--- config.mk ---
export PLATFORM = ihp-sg13g2
export DESIGN_NAME = seg_scan
export DESIGN_NICKNAME = d
export VERILOG_FILES = /design/src/rtl/seg_pkg.sv /design/src/rtl/hex7seg.sv /design/src/rtl/seg_scan.sv
export SDC_FILE = /design/constraint.sdc
export NUM_CORES = 1
export LEC_CHECK = 0
export BUFFER_PORTS_ARGS = -buffer_cell sg13g2_buf_2
export CAP_MARGIN = 20
export CORE_UTILIZATION = 60
export DETAILED_ROUTE_END_ITERATION = 8
export MAX_ROUTING_LAYER = Metal4
export PLACE_DENSITY = 0.95
export SKIP_CTS_REPAIR_TIMING = 1
export SLEW_MARGIN = 20
export SYNTH_ARGS = -nofsm -noshare
export SYNTH_HDL_FRONTEND = slang
export SYNTH_SLANG_ARGS = --single-unit
--- constraint.sdc ---
create_clock -name clk -period 3.7 [get_ports clk]
set_input_delay 0.185 -clock clk [delete_from_list [all_inputs] [get_ports clk]]
set_output_delay 0.185 -clock clk [all_outputs]
set_load 0.005 [all_outputs]
--- src/rtl/seg_pkg.sv ---
// Shared constants for the seven-segment scanner: digit count, blank codes
// and the active-low hex segment table.
`timescale 1ns/1ps
package seg_pkg;

  localparam int NUM_DIGITS = 8;

  localparam logic [7:0] SEG_BLANK = 8'hFF;
  localparam logic [7:0] AN_OFF    = 8'hFF;

  // Active-low patterns {dp,g,f,e,d,c,b,a} with dp held off; entry n is digit n.
  localparam logic [15:0][7:0] HEX_SEG = {
    8'h8E, 8'h86, 8'hA1, 8'hC6, 8'h83, 8'h88, 8'h90, 8'h80,
    8'hF8, 8'h82, 8'h92, 8'h99, 8'hB0, 8'hA4, 8'hF9, 8'hC0
  };

endpackage

--- src/rtl/hex7seg.sv ---
// Combinational nibble to active-low seven-segment decoder (dp excluded).
`timescale 1ns/1ps
module hex7seg
  import seg_pkg::*;
(
  input  logic [3:0] nibble,
  output logic [6:0] seg
);

  assign seg = HEX_SEG[nibble][6:0];

endmodule

--- src/rtl/seg_scan.sv ---
// Multiplexed eight-digit hex display driver. A new value is taken into a
// pending slot by valid/ready handshake and promoted to the display register
// only at a frame boundary, so a frame never shows two different values.
`timescale 1ns/1ps
module seg_scan #(
  parameter int SCAN_DIV   = 100000,
  parameter int NUM_DIGITS = seg_pkg::NUM_DIGITS
) (
  input  logic                    clk,
  input  logic                    RST,
  input  logic [4*NUM_DIGITS-1:0] value,
  input  logic                    value_valid,
  output logic                    value_ready,
  input  logic [NUM_DIGITS-1:0]   dp_mask,
  input  logic                    blank_lz,
  output logic [NUM_DIGITS-1:0]   AN,
  output logic [7:0]              Segment,
  output logic                    frame_done
);

  import seg_pkg::*;

  localparam int CNT_W = $clog2(SCAN_DIV);
  localparam int IDX_W = $clog2(NUM_DIGITS);
  localparam logic [CNT_W-1:0] CNT_MAX = CNT_W'(SCAN_DIV - 1);
  localparam logic [IDX_W-1:0] IDX_MAX = IDX_W'(NUM_DIGITS - 1);

  logic [CNT_W-1:0]          cnt;
  logic [IDX_W-1:0]          idx;
  logic                      pend_full;
  logic [4*NUM_DIGITS-1:0]   pend;
  logic [4*NUM_DIGITS-1:0]   disp;
  logic                      ready_q;

  logic                      wrap;
  logic                      boundary;
  logic                      capture;
  logic                      pend_full_next;
  logic [3:0]                nibble;
  logic [6:0]                seg7;
  logic                      blank;
  logic [NUM_DIGITS-1:0]     an_active;

  assign wrap           = (cnt == CNT_MAX);
  assign boundary       = wrap && (idx == IDX_MAX);
  assign capture        = value_valid && ready_q;
  // The slot stays occupied until the boundary that empties it; a capture on
  // that same edge refills it immediately.
  assign pend_full_next = capture || (pend_full && !boundary);

  assign value_ready = ready_q;
  // Gated by RST so that asserting reset on a boundary cycle never pulses.
  assign frame_done  = boundary && !RST;

  // Dwell counter and digit index; the index steps once per completed dwell.
  always_ff @(posedge clk) begin
    // NOTE: state registers use non-blocking assignments so every process
    // sees the pre-edge value of cnt/idx regardless of evaluation order.
    if (RST) begin
      cnt <= '0;
      idx <= '0;
    end else if (wrap) begin
      cnt <= '0;
      idx <= (idx == IDX_MAX) ? '0 : idx + 1'b1;
    end else begin
      cnt <= cnt + 1'b1;
    end
  end

  // Handshake state and display register; promotion happens only at a boundary.
  always_ff @(posedge clk) begin
    if (RST) begin
      pend_full <= 1'b0;
      disp      <= '0;
      ready_q   <= 1'b0;
    end else begin
      if (boundary && pend_full) disp <= pend;
      pend_full <= pend_full_next;
      ready_q   <= !pend_full_next;
    end
  end

  // Pending data word, loaded on an accepted handshake.
  always_ff @(posedge clk) begin
    // NOTE: no reset on this data register; its contents are only consumed
    // while pend_full is set, and pend_full itself is reset.
    if (capture) pend <= value;
  end

  // Selected nibble and leading-zero decision for the current digit.
  always_comb begin
    nibble    = disp[{idx, 2'b00} +: 4];
    blank     = blank_lz && (idx != '0) && ((disp >> {idx, 2'b00}) == '0);
    an_active = ~(NUM_DIGITS'(1) << idx);
  end

  hex7seg u_hex7seg (
    .nibble (nibble),
    .seg    (seg7)
  );

  // Registered anode and segment drive, one cycle behind the digit index.
  always_ff @(posedge clk) begin
    if (RST || blank) begin
      AN      <= AN_OFF;
      Segment <= SEG_BLANK;
    end else begin
      AN      <= an_active;
      Segment <= {~dp_mask[idx], seg7};
    end
  end

endmodule

# Yosys cells after proc, flatten, opt, wreduce, memory -nomap -nowiden
# Memories as Yosys holds them, arrays and structs flattened. A register that Yosys moved wholly into a read port is not among the register bits.
# Index checks and enable logic that the tools add are counted.
dict set report totals {
  latchBits 0
  ramBits 0
  rom_bits 128
  word_cells 39
  ff_bits 102
  memories 1
  output_inout_bits 18
}
dict set report op_classes {
  shifts 3
  add_sub_neg 2
  div_mod_pow 0
  mux 4
  multipliers 0
  eq_ne 2
  order_cmp 2
  n_bitwise 2
  reduce_logical 15
}
# name words word_bits read_ports rd_clocked_by_memory_dff wr line
set mem_list {}
lappend mem_list {{(name not given)} 16 8 1 1 0 hex7seg.sv:10} ;# assign seg = HEX_SEG[nibble][6:0];
# cell n
set op_table {}
lappend op_table {{logical NOT 32 bit} 1}
lappend op_table {{variable part select 32 x 6 -> 4 bit} 1}
lappend op_table {{>> shifter 32 x 5 -> 32 bit} 1}
lappend op_table {{adder 17 x 1 -> 17 bit, second input constant} 1}
lappend op_table {{== test 17 bit, second input constant} 1}
lappend op_table {{inverter 8 bit} 1}
lappend op_table {{<< shifter 1 x 3 -> 8 bit, first input constant} 1}
lappend op_table {{logical AND 1 bit} 7}
lappend op_table {{two-way mux 7 bit} 1}
lappend op_table {{less-than comparator 4 x 5 -> 1 bit, second input constant} 1}
lappend op_table {{less-than comparator 3 x 4 -> 1 bit, second input constant} 1}
lappend op_table {{adder 3 x 1 -> 3 bit, second input constant} 1}
lappend op_table {{binary-select mux 1 bit (select 3 bit)} 1}
lappend op_table {{== test 3 bit, second input constant} 1}
lappend op_table {{logical NOT 1 bit} 3}
lappend op_table {{two-way mux 3 bit} 1}
lappend op_table {{nonzero test 3 bit} 1}
lappend op_table {{logical OR 1 bit} 2}
lappend op_table {{OR reduction 2 bit} 1}
lappend op_table {{two-way mux 1 bit} 1}
lappend op_table {{inverter 1 bit} 1}

# Depth between registers and ports, before layout
# Gate-level depths: netlist (run 1).
dict set report depth {
  ltp_word 6
  mapped_depth 9
  mapped_depth_nobuf 6
}

# Cells and area by module
# From an unflattened synthesis (run 1), not the netlist that was laid out.
dict set report unflattened {
  cells_unflattened 466
  hier_area_um2 9075.5
}
# module cells_per_inst area_each_um2 instances seq_area_each_um2
set by_module_without_submodules {}
lappend by_module_without_submodules {seg_scan 429 8687.3 1 4996.9}
lappend by_module_without_submodules {hex7seg 37 388.2 1 0.0}

# Worst setup path after synthesis (run 1)
# No wires, ideal clock.
dict set report synth_timing {
  path_type {flip-flop to flip-flop}
  startpoint {register idx[1]}
  endpoint {register AN[1]}
  arrival_time_ps 1195
  path_slack_ps 2386
  synth_period_minus_slack_ps 1314
  required_ps 3581
  path_stages_with_launch 10
  setup_ps 119
  cell_sequence {dfrbpq_1 buf_8 mux2_1 mux4_1 buf_4 nor2_2 o21ai_1 or4_1 buf_4 nand3_1}
}
dict set report synth_between {
  elab_chain_len 4
}
# item line
set synth_lines {}
lappend synth_lines {{start, declared} seg_scan.sv:29} ;# logic [IDX_W-1:0] idx;
lappend synth_lines {{start signal, assigned} seg_scan.sv:64} ;# idx <= (idx == IDX_MAX) ? '0 : idx + 1'b1;
lappend synth_lines {{>> shifter 32 x 5 -> 32 bit / nonzero test 3 bit (equally long branches)} seg_scan.sv:93} ;# blank = blank_lz && (idx != '0) && ((disp >> {idx, 2'b00}) == '0);
lappend synth_lines {{logical NOT 32 bit / logical AND 1 bit (equally long branches)} seg_scan.sv:93}
lappend synth_lines {{logical AND 1 bit} seg_scan.sv:93}
lappend synth_lines {{logical OR 1 bit} seg_scan.sv:104} ;# if (RST || blank) begin
lappend synth_lines {{end signal, assigned} seg_scan.sv:108} ;# AN <= an_active;
lappend synth_lines {{end, declared} seg_scan.sv:16} ;# output logic [NUM_DIGITS-1:0] AN,
# Parallel ways exist; a longest one is shown, timed or not.
# A chain may end at the register's enable or synchronous reset.

# Worst setup path after layout (run 1)
dict set report layout_timing {
  startpoint {register cnt[0]}
  endpoint {register disp[6]}
}
dict set report layout_between {
  elab_chain_len 3
}
# item line
set layout_lines {}
lappend layout_lines {{start, declared} seg_scan.sv:28} ;# logic [CNT_W-1:0] cnt;
lappend layout_lines {{start signal, assigned} seg_scan.sv:66} ;# cnt <= cnt + 1'b1;
lappend layout_lines {{== test 17 bit} seg_scan.sv:44} ;# assign wrap = (cnt == CNT_MAX);
lappend layout_lines {{logical AND 1 bit} seg_scan.sv:45} ;# assign boundary = wrap && (idx == IDX_MAX);
lappend layout_lines {{logical AND 1 bit} seg_scan.sv:77} ;# if (boundary && pend_full) disp <= pend;
lappend layout_lines {{end signal, assigned} seg_scan.sv:77}
lappend layout_lines {{end, declared} seg_scan.sv:32} ;# logic [4*NUM_DIGITS-1:0] disp;
# Every way passes these cells.

==> results.txt, run 1 <==
status = complete, but fails checks
failing checks = fanout limit
Largest stage delay, worst path = 0.33 ns
leakage power = 325 nW
WP depth = 10
Critical Path Fanout Max = 8
fillers = 641
Hold Crit Class = in2reg
Reg2Reg Launch Point = cnt[0]
predominant post-synthesis flop cell = dfrbpq_1
setup_tns = 0 ns
hold_ws = 0.0303 ns
Clk pwr share = 26.1%
type of the worst setup path = reg2reg
routing usage on Metal4 = 0.258%
initial antenna violation count = 0
Die Area = 24,800 sq um
Metal3 usage = 12.1%
DPL Wire Length = 11,700 um
P_int = 1.97 mW
clock root buffer = buf_4
Distinct cells, synth = 34
worst setup path startpoint = cnt[0]
Clock Latency Late Sink = 0.34 ns
GRT overflow = 0
WP data required = 3.90 ns
Combinational Power Share = 4.4%
most numerous cell on the critical path = buf_1
fin crit share = 59.0%
CP top delay family = simple AND/OR/NAND/NOR gates
DRC viols = 0
first-pass GRT wire length = 24,300 um
n_diodes = 0
final core utilization = 71.7%
max-cap violation count = 0
crit path buf inv count = 4
Area Overhead vs Synth = 17.6%
die span in y = 157 um
initial core utilization = 60.9%
CTS Sinks = 102
final hold viol count = 0
TritonCTS Buffers = 17
worst path cell trace = and4_1 -> nand2_2 -> nor3_2 -> and4_1 -> buf_1 -> buf_1 -> buf_1 -> buf_1 -> nand2_1 -> a21oi_1
Pwr Density = 218 nW/um^2
commonest non-fill, non-tap cells in the layout = dfrbpq_1 (102), tiehi (102), nand2_1 (75)
DIE WIDTH = 157 um
CTS H-Tree Depth = 4
number of tapcells = 0
Worst Tran Pin Value = 0.286 ns
syn_area_per_cell = 19.6 sq um
synthesized area = 8980 sq um
number of synthesis warnings = 1
P_sw = 0.341 mW
Yosys reg bits = 102
NumNets Final = 682
f_max = 0.458 GHz
worst r2r path cells = 10
I/O Buffers = 61
I/O pin total = 62
drt first pass iters = 4
antenna viol nets, final = 0
Post-Route WL = 15,300 um
post-route minimum period = 2.18 ns
Metal2 usage = 23.4%
setup violators final = 0
number of global-route vias before repair = 3,775
GRT Util Overall = 12.0%
Via-to-Cell Ratio = 5.73
sequential fraction of the synthesis area = 55.6%
Setup Skew = 0.00729 ns
WL per Instance = 23.6 um
post-place instance area = 10,100 sq um
sequential share of power = 69.5%
max-fanout violation count = 1
worst-case clock buffer depth = 2
Reg2Reg Capture Point = disp[6]
crit path capture = disp[6]
via count = 3,704
core footprint = 14,700 sq um
worst IR drop on VDD = 1.42 mV
CP endpoint kind = flip-flop
cell area after layout = 10,600 sq um
ratio of cells with drive above 1 in the final layout = 12.8%
flop2flop setup slack = 1.52 ns
Critical Path Start Type = flip-flop
num rows = 32
Slowest cell on crit path = and4_1
busiest grt layer = Metal2
largest net degree at the start of global routing = 17
Starting DRT DRC Count = 253
max_slew headroom = 88.6%
fin. max-slew vios = 0
Clk pin slew, worst setup/hold paths = 0.04 ns
CTS tree = done
cells after synthesis = 458
Sw Share = 14.8%
Critical Path AT = 2.38 ns
RSZ-0062 raised after global routing = false
GPL Wtd Cong = 0.590
worst min path at each step:
stage / cells after the start / startpoint / endpoint / slack (ns)
2_1_floorplan: 2 / disp[0] / disp[0] / 0.27
3_3_place_gp: 2 / disp[0] / disp[0] / 0.29
3_5_place_dp: 2 / pend[10] / disp[10] / 0.30
4_1_cts: 2 / value[4] / pend[4] / 0.01
5_1_grt: 2 / value[24] / pend[24] / 0.002
6_report: 2 / RST / disp[29] / 0.03
worst reg2reg max path, stage by stage (launching register included):
cell and delay (ns):
dfrbpq_1 0.23, and4_1 0.24, nand2_2 0.10, nor3_2 0.20, and4_1 0.33, buf_1 0.19
buf_1 0.18, buf_1 0.17, buf_1 0.19, nand2_1 0.10, a21oi_1 0.11
power groups by stage:
| stage | clock network (mW) | logic, mW | registers, mW |
|---|---|---|---|
| 6_report | 0.602 | 0.102 | 1.60 |
| 4_1_cts | 0.612 | 0.0996 | 1.61 |
| 5_1_grt | 0.652 | 0.114 | 1.61 |
| 3_5_place_dp | 0 | 0.0984 | 1.62 |
| 3_3_place_gp | 0 | 0.0936 | 1.62 |
| 2_1_floorplan | 0 | 0.0696 | 1.61 |
cell type report:
| class | instances | area, sq um | share of cell area, % |
|---|---|---|---|
| inverters | 7 | 38.1 | 0.361 |
| tie cells | 102 | 740 | 7.00 |
| clock inverters | 10 | 54.4 | 0.515 |
| repair buffers | 92 | 787 | 7.45 |
| multi-input cells | 316 | 3560 | 33.7 |
| clock buffers | 17 | 392 | 3.71 |
| flip-flops and latches | 102 | 5000 | 47.3 |
cell usage after synthesis, drive strengths merged (6+ instances only):
cell type	n	area share, %
and2	6	0.61
a21oi	40	4.2
xnor2	8	1.3
nand2b	8	0.81
inv	7	0.42
buf	32	4.3
or2	7	0.71
or4	6	0.97
mux2	45	9.1
mux4	9	3.8
dfrbpq	102	56
nand2	76	6.2
nor2b	6	0.61
nor2	37	3.0
nand3	19	1.9
xor2	12	1.9
o21ai	10	1.0
registers in the layout, summed over array words and instances (netlist names):
signal       count
cnt             17
idx              3
disp            32
Segment          8
value_ready      1
pend            32
AN               8
pend_full        1
stage by stage:
step,instances,power (mW),setup slack [ns]
finish,646,2.31,1.52
global route,646,2.38,1.27
global placement,618,1.71,1.77
floorplan,559,1.68,2.39
CTS,645,2.32,1.54
detailed placement,618,1.72,1.61
cell families (layout without fill, tap and decap cells):
| family | Yosys count | in the layout | synth area share [%] |
|---|---|---|---|
| AOI/OAI and AO/OA | 57 | 57 | 6.08 |
| DFF | 102 | 102 | 55.6 |
| buffers and inverters | 39 | 126 | 4.69 |
| muxes | 54 | 54 | 12.9 |
| xor gates and xnor gates | 20 | 20 | 3.23 |
| and+or+nand+nor | 185 | 185 | 17.4 |
| other | 1 | 102 | 0.0808 |
metal layers:
| metal | wire [um] | up-vias |
|---|---|---|
| Metal5 | 0 | - |
| Metal4 | 568 | 0 |
| Metal3 | 6150 | 126 |
| Metal2 | 8560 | 1648 |
| Metal1 | - | 1930 |
No activity file was read; power rests on OpenSTA's default activity.
==> run 2, diff against run 1 <==
Settings changed: ABC_AREA set to 1, CORE_UTILIZATION 60 to 57, PLACE_DENSITY 0.95 to 0.92.
Clock period 3.7 ns to 2.1 ns, I/O delays scaled along.
==> results.txt, run 2 <==
fin. max-slew vios = 0 (unchanged)
largest family of logic cells by synthesized area = simple AND/OR/NAND/NOR gates (unchanged)
Critical Path Fanout Max = 8 (unchanged)
register area = 5000 sq um (unchanged)
Synth top area share = 57.9% (was 55.6%)
most frequent cells after synthesis = dfrbpq_1 (102), a21oi_1 (76), nor2_1 (73) (was dfrbpq_1 (102), nand2_1 (75), mux2_1 (45))
GRT overflow = 0 (unchanged)
DPL Wire Length = 12,000 um (was 11,700 um)
Clock Latency Late Sink = 0.34 ns (about the same)
die span in y = 158 um (was 157 um)
Metal4 wire length = 924 um (was 568 um)
XOR/XNOR share of the synthesized area = 0.168% (was 3.23%)
commonest non-fill, non-tap cells in the layout = dfrbpq_1 (102), tiehi (102), inv_1 (82) (was dfrbpq_1 (102), tiehi (102), nand2_1 (75))
initial antenna violation count = 0 (unchanged)
f_max = 0.545 GHz (was 0.458 GHz)
syn_area_per_cell = 15.9 sq um (was 19.6 sq um)
post-synth top area cell = dfrbpq_1 (unchanged)
Die Area = 25,000 sq um (was 24,800 sq um)
clock root buffer = buf_4 (unchanged)
GPL Wtd Cong = 0.616 (was 0.590)
cell with the most instances after synthesis = dfrbpq_1 (unchanged)
Critical Path Start Type = flip-flop (unchanged)
max-fanout violation count = 1 (unchanged)
Hold Crit Class = in2reg (unchanged)
Pwr Density = 368 nW/um^2 (was 218 nW/um^2)
Setup Skew = 0.00457 ns (was 0.00729 ns)
drt first pass iters = 4 (unchanged)
Starting DRT DRC Count = 355 (was 253)
Area contributors post-synth = dfrbpq_1 (58%), a21oi_1 (8.0%), nor2_1 (6.1%) (was dfrbpq_1 (56%), mux2_1 (9.1%), nand2_1 (6.1%))
number of tapcells = 0 (unchanged)
worst IR drop on VDD = 5.55 mV (was 1.42 mV)
hold_ws = 0.0194 ns (was 0.0303 ns)
leakage power = 313 nW (was 325 nW)
CTS H-Tree Depth = 4 (unchanged)
Post-Route WL = 15,800 um (was 15,300 um)
WL per Instance = 20.2 um (was 23.6 um)
num rows = 32 (unchanged)
n_diodes = 0 (unchanged)
TritonCTS Buffers = 17 (unchanged)
CP endpoint kind = flip-flop (unchanged)
max_slew headroom = 88.7% (was 88.6%)
status = complete, but fails checks (unchanged)
via count = 4,228 (was 3,704)
core footprint = 14,800 sq um (was 14,700 sq um)
synthesized area = 8630 sq um (was 8980 sq um)
fin crit share = 87.4% (was 59.0%)
setup_tns = 0 ns (unchanged)
cells after synthesis = 544 (was 458)
top flop regs = disp x32, pend x32, cnt x17 (unchanged)
DIE WIDTH = 158 um (was 157 um)
predominant post-synthesis flop cell = dfrbpq_1 (unchanged)
Clk pin slew, worst setup/hold paths = 0.04 ns (about the same)
complex-gate fraction of the synthesized area = 15.2% (was 6.08%)
failing checks = fanout limit (unchanged)
Worst Tran Pin Value = 0.283 ns (was 0.286 ns)
final core utilization = 74.2% (was 71.7%)
Area Overhead vs Synth = 27.2% (was 17.6%)
initial core utilization = 58.3% (was 60.9%)
area of the multi-input gates = 2990 sq um (was 3560 sq um)
antenna viol nets, final = 0 (unchanged)
CTS Sinks = 102 (unchanged)
sequential fraction of the synthesis area = 57.9% (was 55.6%)
DRC viols = 0 (unchanged)
I/O pin total = 62 (unchanged)
first-pass GRT wire length = 24,500 um (was 24,300 um)
mux cell area share after synthesis = 0.210% (was 12.9%)
max-cap violation count = 0 (unchanged)
Distinct cells, synth = 33 (was 34)
hold path depth = 4 (was 2)
wl on Metal2 = 8810 um (was 8560 um)
number of synthesis warnings = 1 (unchanged)
I/O Buffers = 61 (unchanged)
worst-case clock buffer depth = 2 (unchanged)
fillers = 623 (was 641)
ratio of cells with drive above 1 in the final layout = 11.9% (was 12.8%)
final hold viol count = 0 (unchanged)
CTS tree = done (unchanged)
Yosys reg bits = 102 (unchanged)
number of global-route vias before repair = 4,173 (was 3,775)
DR WL Metal3 = 6040 um (was 6150 um)
NumNets Final = 815 (was 682)
post-route minimum period = 1.84 ns (was 2.18 ns)
type of the worst setup path = reg2reg (unchanged)
RSZ-0062 raised after global routing = false (unchanged)
simple-gate share of the synthesized area = 19.1% (was 17.4%)
WP data required = 2.31 ns (was 3.90 ns)
worst r2r path cells = 12 (was 10)
largest net degree at the start of global routing = 17 (unchanged)
Critical Path AT = 2.05 ns (was 2.38 ns)
setup violators final = 0 (unchanged)
Via-to-Cell Ratio = 5.43 (was 5.73)
GRT Util Overall = 11.7% (was 12.0%)
==> run 2: changes by cell type in the layout (fill, tap and decap cells not counted), moves of 32 or more <==
cell	delta
inv_1	+65
dlygate4sd3_1	+32
a21oi_1	+38
mux2_1	-44
nor2_1	+37
o21ai_1	+44
==> run 2: cell type report <==
cell class	instances	area share (%)
sequential	102	45.5
inverter	73	3.63
timing repair buffer	134	12.8
tie	102	6.74
multi-input combinational	341	27.3
clock inverter	10	0.496
clock buffer	17	3.57
==> run 2: kinds of logic after synthesis <==
group	after synthesis
buffers and inverters	100
other	1
AND/OR/NAND/NOR	198
multiplexers	1
flip-flops	102
XOR/XNOR	1
AO/OA/AOI/OAI	141
==> run 2: metrics by stage <==
stage               worst slack, ns  cell area, sq um  instances  total power, mW
global route                  0.106             11000        779             4.17
finish                        0.264             11000        779             4.04
floorplan                     0.683              9370        645             2.88
global placement              0.455             10000        719             2.95
CTS                           0.310             10400        746             4.01
detailed placement            0.348             10000        719             2.96
==> run 2: worst paths after layout <==
kind,from,endpoint,slack (ns)
setup / recovery,cnt[14],disp[30],0.26
hold / removal,dp_mask[2],Segment[7],0.02
setup reg to reg,cnt[14],disp[30],0.26
hold reg to reg,cnt[0],cnt[0],0.28
==> run 2: per-layer routing <==
layer	up-vias	part of all wire (%)	track usage [%]
Metal1	2242	-	-
Metal2	1812	56	22.5
Metal3	174	38	12.1
Metal4	0	5.9	0.421
Metal5	-	0	-
==> run 2: critical path, cell delays in order, from the launching register on <==
cell and delay, ns:
dfrbpq_1 0.21, inv_1 0.08, nand4_1 0.11, nor4_1 0.23, nand3_1 0.15, nor2_1 0.13
nand2_1 0.12, nor2_1 0.12, buf_8 0.12, buf_1 0.11, buf_1 0.18, o21ai_1 0.09
a21oi_1 0.07
==> run 2: power breakdown <==
part,switching [mW],total (mW),internal [mW]
registers,0.0233,2.75,2.73
clock network,0.467,1.06,0.590
logic,0.129,0.229,0.0999
total,0.620,4.04,3.42
